$ cat src/rtl/si_cfg_scheduler.sv
// Sensor clock-config scheduler: qualifies a stable cfg id over several frames,
// then walks its table-ROM sequence through the I2C write engine with per-step retry.
module si_cfg_scheduler #(
  parameter int STABLE_FRAMES = 4,
  parameter int MAX_STEPS     = 8,
  parameter int MAX_RETRY     = 3
) (
  input  logic        i_clk,
  input  logic        i_rst,
  input  logic [4:0]  i_cfg_id,
  input  logic        i_frame_change,
  input  logic        i_force,
  output logic [7:0]  o_tbl_idx,
  input  logic [15:0] i_tbl_data,
  output logic        o_wr_req,
  output logic [7:0]  o_wr_addr,
  output logic [7:0]  o_wr_data,
  input  logic        i_wr_done,
  input  logic        i_wr_nack,
  output logic        o_busy,
  output logic [4:0]  o_applied_id,
  output logic        o_applied_valid,
  output logic        o_error
);

  localparam int CW = $clog2(STABLE_FRAMES + 1);
  localparam int RW = $clog2(MAX_RETRY + 1);
  localparam int SW = 3;

  typedef enum logic [3:0] {
    S_IDLE, S_QUALIFY, S_FETCH, S_LATCH, S_ISSUE, S_WAIT, S_GAP, S_DONE, S_ERROR
  } state_e;

  state_e        state_q, state_d;
  logic [4:0]    cand_q, cand_d;
  logic [CW-1:0] cnt_q, cnt_d;
  logic [SW-1:0] step_q, step_d;
  logic [RW-1:0] retry_q, retry_d;
  logic [RW:0]   retry_inc;

  logic          wr_req_q, wr_req_d;
  logic [7:0]    wr_addr_q, wr_addr_d;
  logic [7:0]    wr_data_q, wr_data_d;
  logic [7:0]    tbl_idx_q, tbl_idx_d;
  logic [4:0]    applied_id_q, applied_id_d;
  logic          applied_vld_q, applied_vld_d;
  logic          error_q, error_d;
  logic          busy_q, busy_d;

  assign retry_inc = {1'b0, retry_q} + 1'b1;

  // State register
  always_ff @(posedge i_clk) begin
    if (i_rst) begin
      state_q       <= S_IDLE;
      cand_q        <= '0;
      cnt_q         <= '0;
      step_q        <= '0;
      retry_q       <= '0;
      wr_req_q      <= 1'b0;
      wr_addr_q     <= '0;
      wr_data_q     <= '0;
      tbl_idx_q     <= '0;
      applied_id_q  <= '0;
      applied_vld_q <= 1'b0;
      error_q       <= 1'b0;
      busy_q        <= 1'b0;
    end else begin
      state_q       <= state_d;
      cand_q        <= cand_d;
      cnt_q         <= cnt_d;
      step_q        <= step_d;
      retry_q       <= retry_d;
      wr_req_q      <= wr_req_d;
      wr_addr_q     <= wr_addr_d;
      wr_data_q     <= wr_data_d;
      tbl_idx_q     <= tbl_idx_d;
      applied_id_q  <= applied_id_d;
      applied_vld_q <= applied_vld_d;
      error_q       <= error_d;
      busy_q        <= busy_d;
    end
  end

  // Next-state and sequencing counters
  always_comb begin
    state_d = state_q;
    cand_d  = cand_q;
    cnt_d   = cnt_q;
    step_d  = step_q;
    retry_d = retry_q;
    unique case (state_q)
      S_IDLE: begin
        if (i_force) begin
          state_d = S_FETCH;
          cand_d  = i_cfg_id;
          step_d  = '0;
          retry_d = '0;
        end else if (!applied_vld_q || i_cfg_id != applied_id_q) begin
          state_d = S_QUALIFY;
          cand_d  = i_cfg_id;
          cnt_d   = '0;
        end
      end
      S_QUALIFY: begin
        if (i_force) begin
          state_d = S_FETCH;
          cand_d  = i_cfg_id;
          step_d  = '0;
          retry_d = '0;
        end else if (applied_vld_q && i_cfg_id == applied_id_q) begin
          state_d = S_IDLE;
        end else if (i_cfg_id != cand_q) begin
          // id moved: restart the stability window, this frame is not counted
          cand_d = i_cfg_id;
          cnt_d  = '0;
        end else if (i_frame_change) begin
          cnt_d = cnt_q + 1'b1;
          if (cnt_q == CW'(STABLE_FRAMES - 1)) begin
            state_d = S_FETCH;
            step_d  = '0;
            retry_d = '0;
          end
        end
      end
      S_FETCH: state_d = S_LATCH;
      S_LATCH: state_d = (i_tbl_data[15:8] == 8'hFF) ? S_DONE : S_ISSUE;
      S_ISSUE: state_d = S_WAIT;
      S_WAIT: begin
        if (i_wr_done) begin
          if (!i_wr_nack) begin
            if (step_q == SW'(MAX_STEPS - 1)) begin
              state_d = S_DONE;
            end else begin
              state_d = S_FETCH;
              step_d  = step_q + 1'b1;
              retry_d = '0;
            end
          end else if (retry_inc < (RW+1)'(MAX_RETRY)) begin
            state_d = S_GAP;
            retry_d = retry_inc[RW-1:0];
          end else begin
            state_d = S_ERROR;
          end
        end
      end
      S_GAP:   state_d = S_ISSUE;
      S_DONE:  state_d = S_IDLE;
      S_ERROR: state_d = S_IDLE;
      default: state_d = S_IDLE;
    endcase
  end

  // Registered outputs derived from the upcoming state
  always_comb begin
    wr_req_d      = (state_d == S_ISSUE) || (state_d == S_WAIT);
    wr_addr_d     = wr_addr_q;
    wr_data_d     = wr_data_q;
    tbl_idx_d     = tbl_idx_q;
    applied_id_d  = applied_id_q;
    applied_vld_d = applied_vld_q;
    error_d       = error_q;
    busy_d        = (state_d != S_IDLE);
    if (state_q == S_LATCH) begin
      wr_addr_d = i_tbl_data[15:8];
      wr_data_d = i_tbl_data[7:0];
    end
    if (state_d == S_FETCH) tbl_idx_d = {cand_d, step_d};
    if (state_q == S_DONE || state_q == S_ERROR) begin
      // an aborted id is still recorded so it is not retried until the id changes
      applied_id_d  = cand_q;
      applied_vld_d = 1'b1;
      error_d       = (state_q == S_ERROR);
    end
  end

  assign o_wr_req        = wr_req_q;
  assign o_wr_addr       = wr_addr_q;
  assign o_wr_data       = wr_data_q;
  assign o_tbl_idx       = tbl_idx_q;
  assign o_applied_id    = applied_id_q;
  assign o_applied_valid = applied_vld_q;
  assign o_error         = error_q;
  assign o_busy          = busy_q;

endmodule
$ cat config.mk
export PLATFORM = asap7
export DESIGN_NAME = si_cfg_scheduler
export DESIGN_NICKNAME = d
export VERILOG_FILES = /design/src/rtl/si_cfg_scheduler.sv
export SDC_FILE = /design/constraint.sdc
export NUM_CORES = 1
export LEC_CHECK = 0
export BUFFER_PORTS_ARGS = -buffer_cell BUFx2_ASAP7_75t_R
export CORE_MARGIN = 1.5
export CORE_UTILIZATION = 55
export CORNER = TC
export CTS_CLUSTER_DIAMETER = 40
export DETAILED_ROUTE_END_ITERATION = 7
export GPL_TIMING_DRIVEN = 0
export MAX_ROUTING_LAYER = M5
export PLACE_DENSITY = 0.8
export RECOVER_POWER = 50
export SLEW_MARGIN = 40
export SYNTH_ARGS = -nofsm -noshare
export SYNTH_HDL_FRONTEND = slang
export SYNTH_SLANG_ARGS = --single-unit
export TNS_END_PERCENT = 10
$ cat constraint.sdc
# times in ps, capacitances in fF
create_clock -name i_clk -period 450 [get_ports i_clk]
set_input_delay 90 -clock i_clk [delete_from_list [all_inputs] [get_ports i_clk]]
set_output_delay 90 -clock i_clk [all_outputs]
set_load 0.5 [all_outputs]
After elaboration in Yosys (flattened, before gate mapping)
Index checks and enable logic that the tools add are counted.
{ "op_classes": {"n_eq_ne": 30, "add_sub_neg": 3, "muxes": 47, "n_reduce_logical": 11, "magnitude_cmp": 1} }
{ "op_table": {"columns": ["cell", "n"], "rows": [
  ["$mux 3", 16],
  ["$mux 4", 10],
  ["$pmux 4 s7", 1],
  ["$mux 5", 5],
  ["$eq 4x3->1 const B", 6],
  ["$mux 2", 11],
  ["$ne 3x3->1 const B", 7],
  ["$eq 4x2->1 const B", 3],
  ["$ne 2x2->1 const B", 6],
  ["$ne 5x5->1", 2],
  ["$pmux 5 s2", 1],
  ["$pmux 3 s3", 1],
  ["$reduce_and 9->1", 1],
  ["$eq 8x8->1 const B", 1],
  ["$add 3x1->3 const B", 2],
  ["$pmux 2 s3", 1],
  ["$pmux 3 s2", 1],
  ["$reduce_and 6->1", 1],
  ["$eq 5x5->1", 1],
  ["$eq 4x1->1 const B", 1],
  ["$eq 4x4->1 const B", 1],
  ["$logic_not 4->1", 1],
  ["$reduce_bool 4->1", 1],
  ["$add 2x1->3 const B", 1],
  ["8 further kinds", 10]
]} }
{ "word_totals": {"regBits": 50, "out_inout_bits": 33, "wordCells": 105, "inputBits": 27} }

Longest topological paths before layout
Gate-level depths: netlist (run 1).
{ "logic_depth": {"depth_word": 9, "depth_mapped": 9, "mapped_depth_nobuf": 6} }

Worst setup path before layout (run 1)
No wires, ideal clock.
{ "synth_timing": {"kind": "input -> register", "from": "input port i_cfg_id[4]", "to": "register tbl_idx_q[1], in the netlist o_tbl_idx[1]", "stages": 8, "arrival_ps": 308.5, "required_ps": 431.5, "setup_ps": 18.5, "path_buffers": 2, "setup_slack_ps": 123.0, "path_cell_list": "BUFx6f > AND2x4 > OR5x1 > OAI21x1 > OA21x2 > BUFx6f > AO32x1 > OA21x2"} }
{ "synth_via": {"elab_chain_cells": 6, "word_cells_on_any_way": 16, "classes_between": "eq/ne: 4; mux: 10; reduce/logical: 2"} }
{ "synth_lines": {"columns": ["item", "line", "source"], "rows": [
  ["start, declared", "10", "input logic [4:0] i_cfg_id,"],
  ["$ne 5x5->1, or another cell as far along", "113", "end else if (i_cfg_id != cand_q) begin"],
  ["$mux 4, or another cell as far along", "113", null],
  ["$mux 4, on equally long branches", "111, 99", null],
  ["$mux 4, on equally long branches", "106, 94", null],
  ["$pmux 4 s7", "92", "unique case (state_q)"],
  ["$eq 4x2->1", "168", "if (state_d == S_FETCH) tbl_idx_d = {cand_d, step_d};"],
  ["end signal, assigned", "77", "tbl_idx_q <= tbl_idx_d;"],
  ["end, declared", "44", "logic [7:0] tbl_idx_q, tbl_idx_d;"]
]} }
Parallel ways exist; a longest one is shown, timed or not.
A chain may end at the register's enable or synchronous reset.

Worst setup path in the final report (run 1)
{ "layout_timing": {"from": "register state_q[3]", "to": "register retry_q[1]"} }
{ "layout_via": {"elab_chain_cells": 3, "word_cells_on_any_way": 14, "classes_between": "eq/ne: 10; mux: 1; reduce/logical: 3"} }
{ "layout_lines": {"columns": ["item", "line", "source"], "rows": [
  ["start, declared", "34", "state_e state_q, state_d;"],
  ["start signal, assigned", "69", "state_q <= state_d;"],
  ["$eq 4x3->1, or another cell as far along", "92", null],
  ["$ne 3x3->1 (no line), or another cell as far along", null, null],
  ["$reduce_and 9->1 (no line)", null, null],
  ["end signal, assigned", "73", "retry_q <= retry_d;"],
  ["end, declared", "38", "logic [RW-1:0] retry_q, retry_d;"]
]} }
Parallel ways exist; a longest one is shown, timed or not.

==> impl_metrics.yaml, run 1 <==
cells_and_area:
  layout.nets: 399
  drive_above_1_share_pct: 45.8
  fin_util_pct: 67.2
  diodes: 0
  syn_to_final_growth_pct: 16.7
synthesis:
  synth_area_leader_cell: "DFFHQNx1"
  syn_inst: 308
  synth.most_common_cell: "DFFHQNx1"
  ys_types: 38
  seq_area_frac_synth_pct: 37.1
  ys_warn_count: 1
  synth_flop_cell: "DFFHQNx1"
  synthArstFlopShare_pct: 0
  yosysTopAreaCellShare_pct: 37.1
  syn_area_um2: 39.3
  synth-seq-cells: 50
  yosys-top-cells-count: "DFFHQNx1 (50), INVx1 (49), NAND2x1 (37)"
  ys_top_cells_by_area: "DFFHQNx1 (37%), OA211x2 (9.8%), NAND2x1 (8.2%)"
  synth.net_count: 335
  syn-mean-instance-area_um2: 0.127
clock_network:
  cts.hold.buffers_added: 0
  clockBufferDepth: 2
  cts.sinks: 50
  cts.repair.resized: 0
  insertion_delay_ps: 60
  htree_levels: 2
  root_buffer: "BUFx2"
  post-cts-setup-buffer-count: 0
  numCtsBuffers: 5
  cts_tree: "built"
  path_clk_slew_ps: 50
setup_path:
  arrival_ps: 379
  critPathCaptureType: "flop"
  r2r_cells: 7
  worstSetupPathType: "reg2reg"
  crit_fanout: 9
  cp.required_ps: 497
  path_cells: "INVx1 > OR4x1 > BUFx2 > OA211x2 > OA21x2 > NAND3x2 > OA211x2"
  cp_slowest_cell: "DFFHQNx1"
  crit_top_cell: "OA211x2"
  start_kind: "flop"
  slowest_delay_ps: 86
floorplan:
  start_util_pct: 57.5
  die_h_um: 11.4
  dieArea_um2: 131
  fp.coreArea_um2: 68.2
  num_io_pins: 60
  die_w_um: 11.4
  row_count: 30
detailed_routing:
  remaining_drc_errors: 0
  drtIter0Drc: 93
  viasPerCell: 6.83
  antenna_left: 0
  dr.pass1.iters: 2
  wl_per_cell_um: 1.79
  wirelength_um: 777
  dr_total_vias: 2959
hold_path:
  worstHoldPathType: "in2reg"
  min_path_cells: 2
sta:
  min_period_ps: 332
  timing.hold.ws_ps: 51.8
  hold_violations: 0
  worstMarginPinSlew_ps: 66.4
  rsz0062_at_grt: "false"
  setup_violations: 0
  setup-tns-final_ps: 0
  drv_slew: 0
  finClkSkew_ps: 6.45
  slew_headroom_pct: 79.3
  max_freq_mhz: 3010
  min_period_over_period_pct: 73.7
grt:
  gr-usage-all-layers_pct: 9.19
  grt_start_max_net_pins: 17
  grt_pass1_vias: 2730
  overflow: 0
  grt_pass1_wl_mm: 1.24
power_and_ir_drop:
  p_switching_mw: 0.115
  leakage_nw: 40.8
  vdd_drop_max_mv: 2.89
  power.share.switching_pct: 31.3
  power_density_mw_per_mm2: 8020
  internal_power_mw: 0.253
  p_seq_share_pct: 46.6
  pwr-share-comb_pct: 34.6
  clkPwrFrac_pct: 18.8
run:
  cap_violations: 0
placed_design:
  place.gp.congestion: 0.602
  port_buffers: 57
  dp_hpwl_um: 597
status:
  status: "finished, final reports clean"
layer usage:
layer	GRT usage, %	vias up	wire (um)
M1	-	1182	-
M2	16.1	1578	309
M3	12.7	154	352
M4	2.15	45	58
M5	3.73	0	57
M6	-	0	0
M7	-	-	0
power by group through the flow:
stage	clock network [mW]	registers, mW	logic, mW
2_1_floorplan	0	0.177	0.0969
3_3_place_gp	0	0.178	0.127
3_5_place_dp	0	0.178	0.128
4_1_cts	0.0693	0.171	0.128
5_1_grt	0.0725	0.172	0.133
6_report	0.0690	0.171	0.127
layout make-up:
cell class / count / area [um2]
plain buffers: 23 / 2.00
inverters: 50 / 2.20
repair buffers: 57 / 4.16
fillers: 382 / 22.4
flip-flops and latches: 50 / 14.6
multi-input cells: 185 / 20.4
clock buffers: 6 / 0.569
well taps: 60 / 1.75
clock inverters: 2 / 0.190
state kept, by name, summed over array words and instances, names as in the netlist, 3 cells and up:
| register | flops |
|---|---|
| step_q | 3 |
| o_applied_id | 5 |
| cand_q | 5 |
| state_q | 4 |
| o_wr_data | 8 |
| o_wr_addr | 8 |
| o_tbl_idx | 8 |
| cnt_q | 3 |
path summary, 6_finish.rpt:
path | startpoint | to | slack, ps
worst max register to register | state_q[3] | retry_q[1] | 118
worst min-delay path | i_rst | cnt_q[0] | 52
worst max-delay path | state_q[3] | retry_q[1] | 118
worst min register to register | cnt_q[1] | cnt_q[1] | 66
cell usage in the layout (no fill, tap or decap), types with 5 or more instances in the layout:
cell,instances
OR2x2,8
AND4x1,6
AND3x1,5
NOR2x1,9
AOI21x1,6
BUFx2,79
AO32x1,9
INVx1,49
DFFHQNx1,50
OA21x2,19
AND2x2,6
AO21x1,8
OA211x2,33
NAND2x1,37
critical path, delay by kind of cell, from the launching register on:
family,cells,cell delay (ps)
buf+inv,2,60
simple gates,2,75
flops,1,86
compound gates,3,96
cell families after synthesis:
kind of cell | count (synthesis) | share of synthesized area (%)
flops | 50 | 37.1
buf+inv | 73 | 10.9
xor+xnor | 7 | 2.90
compound gates | 87 | 26.5
simple gates | 91 | 22.6
stage by stage:
| step | cells | setup slack, ps | area (um2) | total power, mW |
|---|---|---|---|---|
| 2_1_floorplan | 308 | 123 | 39.3 | 0.274 |
| 3_3_place_gp | 425 | 90.6 | 45.2 | 0.305 |
| 3_5_place_dp | 425 | 88.8 | 45.2 | 0.305 |
| 4_1_cts | 433 | 126 | 45.9 | 0.369 |
| 5_1_grt | 433 | 112 | 45.8 | 0.378 |
| 6_report | 433 | 118 | 45.8 | 0.367 |
No activity file was read; power rests on OpenSTA's default activity.
==> inputs of run 2 (changes only) <==
--- a/config.mk
+++ b/config.mk
@@ -5,15 +5,16 @@
 export SDC_FILE = /design/constraint.sdc
 export NUM_CORES = 1
 export LEC_CHECK = 0
+export ABC_AREA = 1
 export BUFFER_PORTS_ARGS = -buffer_cell BUFx2_ASAP7_75t_R
 export CORE_MARGIN = 1.5
-export CORE_UTILIZATION = 55
+export CORE_UTILIZATION = 51
 export CORNER = TC
 export CTS_CLUSTER_DIAMETER = 40
 export DETAILED_ROUTE_END_ITERATION = 7
 export GPL_TIMING_DRIVEN = 0
 export MAX_ROUTING_LAYER = M5
-export PLACE_DENSITY = 0.8
+export PLACE_DENSITY = 0.78
 export RECOVER_POWER = 50
 export SLEW_MARGIN = 40
 export SYNTH_ARGS = -nofsm -noshare
==> constraint.sdc (replaced) <==
# times in ps, capacitances in fF
create_clock -name i_clk -period 300 [get_ports i_clk]
set_input_delay 60 -clock i_clk [delete_from_list [all_inputs] [get_ports i_clk]]
set_output_delay 60 -clock i_clk [all_outputs]
set_load 0.5 [all_outputs]
==> run 2 against run 1 <==
  * The flow now finishes with violations (setup timing)
  * Sequential share of layout area down 3.8 points
  * Register-to-register slack got worse by 120 ps
  * Maximum frequency rose by 8.5%
  * Routed wire length rose by 3.0%
  * Hold slack worse by 40 ps
  * Die area is 13% higher
  * Flip-flop and latch count unchanged
  * Synthesized cell count increased by 11%
  * Utilization down 3.0 points
  * Cell area up 14%
==> impl_metrics.yaml, run 2 <==
synthesis:
  synth_comb_area_leader: "simple AND/OR/NAND/NOR gates"
  synth_flop_cell: "DFFHQNx1"
  synthAdderAreaFrac_pct: 0
  synth_xor_area_share_pct: 6.03
  syn_inst: 342
  synth.net_count: 369
  seq_area_frac_synth_pct: 33.9
  synth-seq-cells: 50
  synth-compound-area-share_pct: 24.6
  yosys-top-cells-count: "INVx1 (52), DFFHQNx1 (50), OA21x2 (33)"
  syn-mean-instance-area_um2: 0.126
  ys_warn_count: 1
  ys_top_cells_by_area: "DFFHQNx1 (34%), OA21x2 (7.8%), OAI21x1 (6.5%)"
  synth.most_common_cell: "INVx1"
  ys_types: 29
  synthArstFlopShare_pct: 0
  synth_area_leader_cell: "DFFHQNx1"
  syn_area_um2: 43.0
  yosysTopAreaCellShare_pct: 33.9
  yosys.area_share.simple_pct: 27.2
setup_path:
  critPathCaptureType: "flop"
  cp.required_ps: 342
  arrival_ps: 348
  worstSetupPathType: "reg2reg"
  crit_fanout: 7
  start_kind: "flop"
sta:
  min_period_ps: 306
  setup_violations: 10
  finClkSkew_ps: 5.57
  hold_violations: 0
  drv_slew: 0
  worstMarginPinSlew_ps: 87.6
  setup_ws_ps: -5.66
  slew_headroom_pct: 72.6
  max_freq_mhz: 3270
  min_period_over_period_pct: 102
  rsz0062_at_grt: "true"
power_and_ir_drop:
  vdd_drop_max_mv: 3.06
  leakage_nw: 47.3
  power_density_mw_per_mm2: 10900
  power_mw: 0.568
clock_network:
  clockBufferDepth: 2
  cts.hold.buffers_added: 0
  root_buffer: "BUFx2"
  cts.sinks: 50
  insertion_delay_ps: 58
  path_clk_slew_ps: 42
  cts_tree: "built"
  htree_levels: 2
  numCtsBuffers: 5
cells_and_area:
  instances_no_fill: 497
  syn_to_final_growth_pct: 21.3
  fin_util_pct: 64.2
  drive_above_1_share_pct: 42.9
  layout.nets: 458
  diodes: 0
  layout_commonest_cell: "BUFx2"
  n_fill_cell: 460
  design_area_um2: 52.2
  mostFrequentLayoutCells: "BUFx2 (72), INVx1 (50), DFFHQNx1 (49)"
floorplan:
  num_io_pins: 60
  start_util_pct: 52.9
  die_w_um: 12.2
  dieArea_um2: 148
  row_count: 33
  fp.coreArea_um2: 81.3
  die_h_um: 12.2
detailed_routing:
  wl_m3_um: 371
  wl_per_cell_um: 1.61
  top_layer: "M5"
  remaining_drc_errors: 0
  wl_m4_um: 46
  dr_total_vias: 3029
  dr.pass1.iters: 3
  drtIter0Drc: 61
  wirelength_um: 800
  antenna_left: 0
  viasPerCell: 6.09
  m2Wirelength_um: 323
grt:
  grt_start_max_net_pins: 15
  overflow: 0
  grt_pass1_wl_mm: 1.30
  grt_pass1_vias: 2888
  gr-usage-all-layers_pct: 8.56
placed_design:
  place_inst: 467
  place_ws_ps: -15.5
  place.gp.congestion: 0.565
  place_area_um2: 49.3
  dp_hpwl_um: 640
  port_buffers: 59
status:
  violations: "setup timing"
  status: "finished, violations left"
hold_path:
  worstHoldPathType: "in2reg"
run:
  cap_violations: 0
[run 2: cell count changes after synthesis, moves of 7 or more]
cell / previous run / this run
AND3x1: 5 / 12
AO21x1: 8 / 17
AO32x1: 9 / 0
AOI21x1: 6 / 23
BUFx2: 15 / 8
NAND2x1: 37 / 24
NAND3x1: 4 / 14
NOR2x1: 9 / 23
OA211x2: 33 / 0
OA21x2: 19 / 33
OAI21x1: 1 / 24
OR2x2: 8 / 1
XOR2x2: 3 / 11
[run 2: timing repair]
action,in CTS,in global routing
setup buffers,11,9
cloned,3,0
resized for setup,9,4
pin swaps,6,15
endpoints found under the setup margin,11,19
[run 2: cells by family (layout without fill, tap and decap cells)]
group | after synthesis | after routing
XOR/XNOR | 16 | 16
AND/OR/NAND/NOR | 107 | 108
flip-flops | 50 | 50
buffers and inverters | 70 | 158
AO/OA/AOI/OAI | 99 | 99
[run 2: worst max-delay path, stage by stage (launching register included)]
cell and delay, ps:
DFFHQNx2 78, BUFx3 28, NOR2x2 15, NAND2x2 18, OR3x1 34, NAND2x1 14, NOR2x1 13, OAI21x1 25
BUFx6f 35, NAND3x1 13, AOI21x1 14
[run 2: per-stage QoR]
stage	hold slack [ps]	setup TNS, ps
6_report	11.6	-43.1
5_1_grt	7.90	-138
4_1_cts	11.1	-37.2
3_5_place_dp	58.5	-156
3_3_place_gp	58.2	-132
2_1_floorplan	56.5	0
[run 2: metal layers]
layer  up-vias  GRT usage [%]
M6           0              -
M1        1268              -
M4          51           1.25
M3         119           12.7
M2        1591           14.8
M7           -              -
M5           0           3.42
[run 2: final timing paths]
| path | slack (ps) | start | to | depth (start not counted) |
|---|---|---|---|---|
| worst min register to register | 62 | o_tbl_idx[5] | o_tbl_idx[5] | 3 |
| worst max-delay path | -6 | state_q[0] | o_tbl_idx[2] | 10 |
| worst max register to register | -6 | state_q[0] | o_tbl_idx[2] | 10 |
| worst min-delay path | 12 | i_rst | state_q[2] | 2 |
[run 2: power by group]
part | internal, mW | switching [mW]
Clock | 0.0246 | 0.0600
Sequential | 0.229 | 0.0122
Combinational | 0.101 | 0.141
Total | 0.355 | 0.213
[run 2: area by class of cell]
type                            instances  area [um2]  area share, %
Buffer                                  9       0.729           1.40
Sequential cell                        50        14.6           28.0
Timing Repair Buffer                   80        6.31           12.1
Clock inverter                          1      0.0729          0.140
Timing Repair inverter                  1      0.0583          0.112
Inverter                               61        2.92           5.59
Clock buffer                            6       0.481          0.922
Multi-Input combinational cell        223        25.1           48.1
Tap cell                               66        1.92           3.69
==> inputs of run 3 (changes only) <==
--- a/config.mk
+++ b/config.mk
@@ -5,16 +5,15 @@
 export SDC_FILE = /design/constraint.sdc
 export NUM_CORES = 1
 export LEC_CHECK = 0
-export ABC_AREA = 1
 export BUFFER_PORTS_ARGS = -buffer_cell BUFx2_ASAP7_75t_R
 export CORE_MARGIN = 1.5
-export CORE_UTILIZATION = 51
+export CORE_UTILIZATION = 50
 export CORNER = TC
 export CTS_CLUSTER_DIAMETER = 40
 export DETAILED_ROUTE_END_ITERATION = 7
 export GPL_TIMING_DRIVEN = 0
 export MAX_ROUTING_LAYER = M5
-export PLACE_DENSITY = 0.78
+export PLACE_DENSITY = 0.77
 export RECOVER_POWER = 50
 export SLEW_MARGIN = 40
 export SYNTH_ARGS = -nofsm -noshare
==> run 3 against run 2 <==
  * The flow still finishes with violations (setup timing)
  * Power up 4.4%
  * Non-clock buffer count rose by 4
  * Hold slack improved by 9.9 ps
  * Maximum frequency hardly changed
  * Register-to-register slack is essentially flat
  * Routed wire length up 2.1%
  * First-iteration DRC count increased by 36%
  * Global-route usage increased by 0.64 points
  * Highest routed layer unchanged
  * Die area is 5.2% lower
==> impl_metrics.yaml, run 3 (same netlist as run 1, synthesis figures left out) <==
status:
  status: "finished, violations left"
  violations: "setup timing"
clock_network:
  htree_levels: 2
  clockBufferDepth: 2
  cts_tree: "built"
  numCtsBuffers: 5
  root_buffer: "BUFx2"
  cts.hold.buffers_added: 0
  path_clk_slew_ps: 55
  cts.sinks: 50
  insertion_delay_ps: 60
floorplan:
  start_util_pct: 51.6
  die_w_um: 11.9
  num_io_pins: 60
  dieArea_um2: 141
  fp.coreArea_um2: 76.0
  row_count: 32
  die_h_um: 11.9
grt:
  grt_pass1_wl_mm: 1.29
  grt_start_max_net_pins: 18
  overflow: 0
  gr-usage-all-layers_pct: 9.20
  grt_pass1_vias: 2751
detailed_routing:
  wl_m4_um: 60
  dr.pass1.iters: 4
  wl_per_cell_um: 1.82
  remaining_drc_errors: 0
  wirelength_um: 817
  wl_m3_um: 382
  viasPerCell: 6.70
  m2Wirelength_um: 329
  dr_total_vias: 3016
  antenna_left: 0
  drtIter0Drc: 83
sta:
  setup-tns-final_ps: -40.0
  max_freq_mhz: 3270
  setup_violations: 11
  min_period_over_period_pct: 102
  hold_violations: 0
  min_period_ps: 306
  setup_ws_ps: -5.74
  slew_headroom_pct: 81.5
  drv_slew: 0
  finClkSkew_ps: 6.69
  rsz0062_at_grt: "true"
  timing.hold.ws_ps: 21.5
  worstMarginPinSlew_ps: 59.3
power_and_ir_drop:
  vdd_drop_max_mv: 3.71
  power_density_mw_per_mm2: 12400
  leakage_nw: 44.0
  power_mw: 0.593
setup_path:
  r2r_cells: 7
  cp.required_ps: 350
  start_kind: "flop"
  worstSetupPathType: "reg2reg"
  critPathCaptureType: "flop"
  arrival_ps: 356
  crit_fanout: 6
cells_and_area:
  drive_above_1_share_pct: 49.0
  instances_no_fill: 450
  fin_util_pct: 63.0
  syn_to_final_growth_pct: 22.0
  mostFrequentLayoutCells: "BUFx2 (76), DFFHQNx1 (49), INVx1 (47)"
  n_fill_cell: 433
  layout_commonest_cell: "BUFx2"
  design_area_um2: 47.9
  diodes: 0
  layout.nets: 412
placed_design:
  place_ws_ps: -30.3
  place.gp.congestion: 0.600
  place_area_um2: 45.3
  place_inst: 429
  dp_hpwl_um: 613
  port_buffers: 57
hold_path:
  min_path_cells: 2
  worstHoldPathType: "in2reg"
run:
  cap_violations: 0
==> run 3: changes by cell type in the layout (fill, tap and decap cells not counted), sizes merged, moves of 9 or more <==
cell / delta
AO21: -10
AO32: +9
AOI21: -17
INV: -12
NAND3: -11
NOR2: -17
OA21: -14
OA211: +33
OAI21: -23
==> run 3: power by group <==
part,internal [mW],total [mW],switching (mW)
sequential,0.243,0.256,0.0131
clock,0.0550,0.128,0.0727
combinational,0.114,0.209,0.0952
total,0.412,0.593,0.181
==> run 3: critical path, stage by stage, from the launching register on <==
cell and delay, ps:
DFFHQNx1 73, XOR2x2 41, AND4x2 42, AND4x1 31
OA21x2 36, BUFx6f 26, AO32x1 24, OA21x2 22
==> run 3: timing repair <==
item,4_1_cts,5_1_grt
gates cloned,1,0
resized for setup,5,3
endpoints found under the setup margin,11,13
setup buffers,9,3
pin swaps,16,6
==> run 3: layout make-up <==
cell class	instances	area, um2	area share, %
multi-input cells	185	20.4	42.6
flip-flops and latches	50	14.6	30.5
repair buffers	70	5.47	11.4
inverters	50	2.23	4.66
plain buffers	23	2.10	4.38
well taps	64	1.87	3.90
clock buffers	6	0.802	1.67
clock inverters	2	0.423	0.883
==> run 3: path summary, 6_finish.rpt <==
check | start | endpoint | slack (ps)
max reg2reg | cand_q[0] | o_tbl_idx[3] | -6
max | cand_q[0] | o_tbl_idx[3] | -6
min reg2reg | cnt_q[2] | cnt_q[2] | 67
min | i_tbl_data[2] | o_wr_data[2] | 21
==> run 3: per-layer routing <==
metal	part of all wire, %	GRT usage [%]
M5	5.5	2.62
M3	47	13.8
M6	0	-
M4	7.3	1.77
M2	40	16.2
M7	0	-
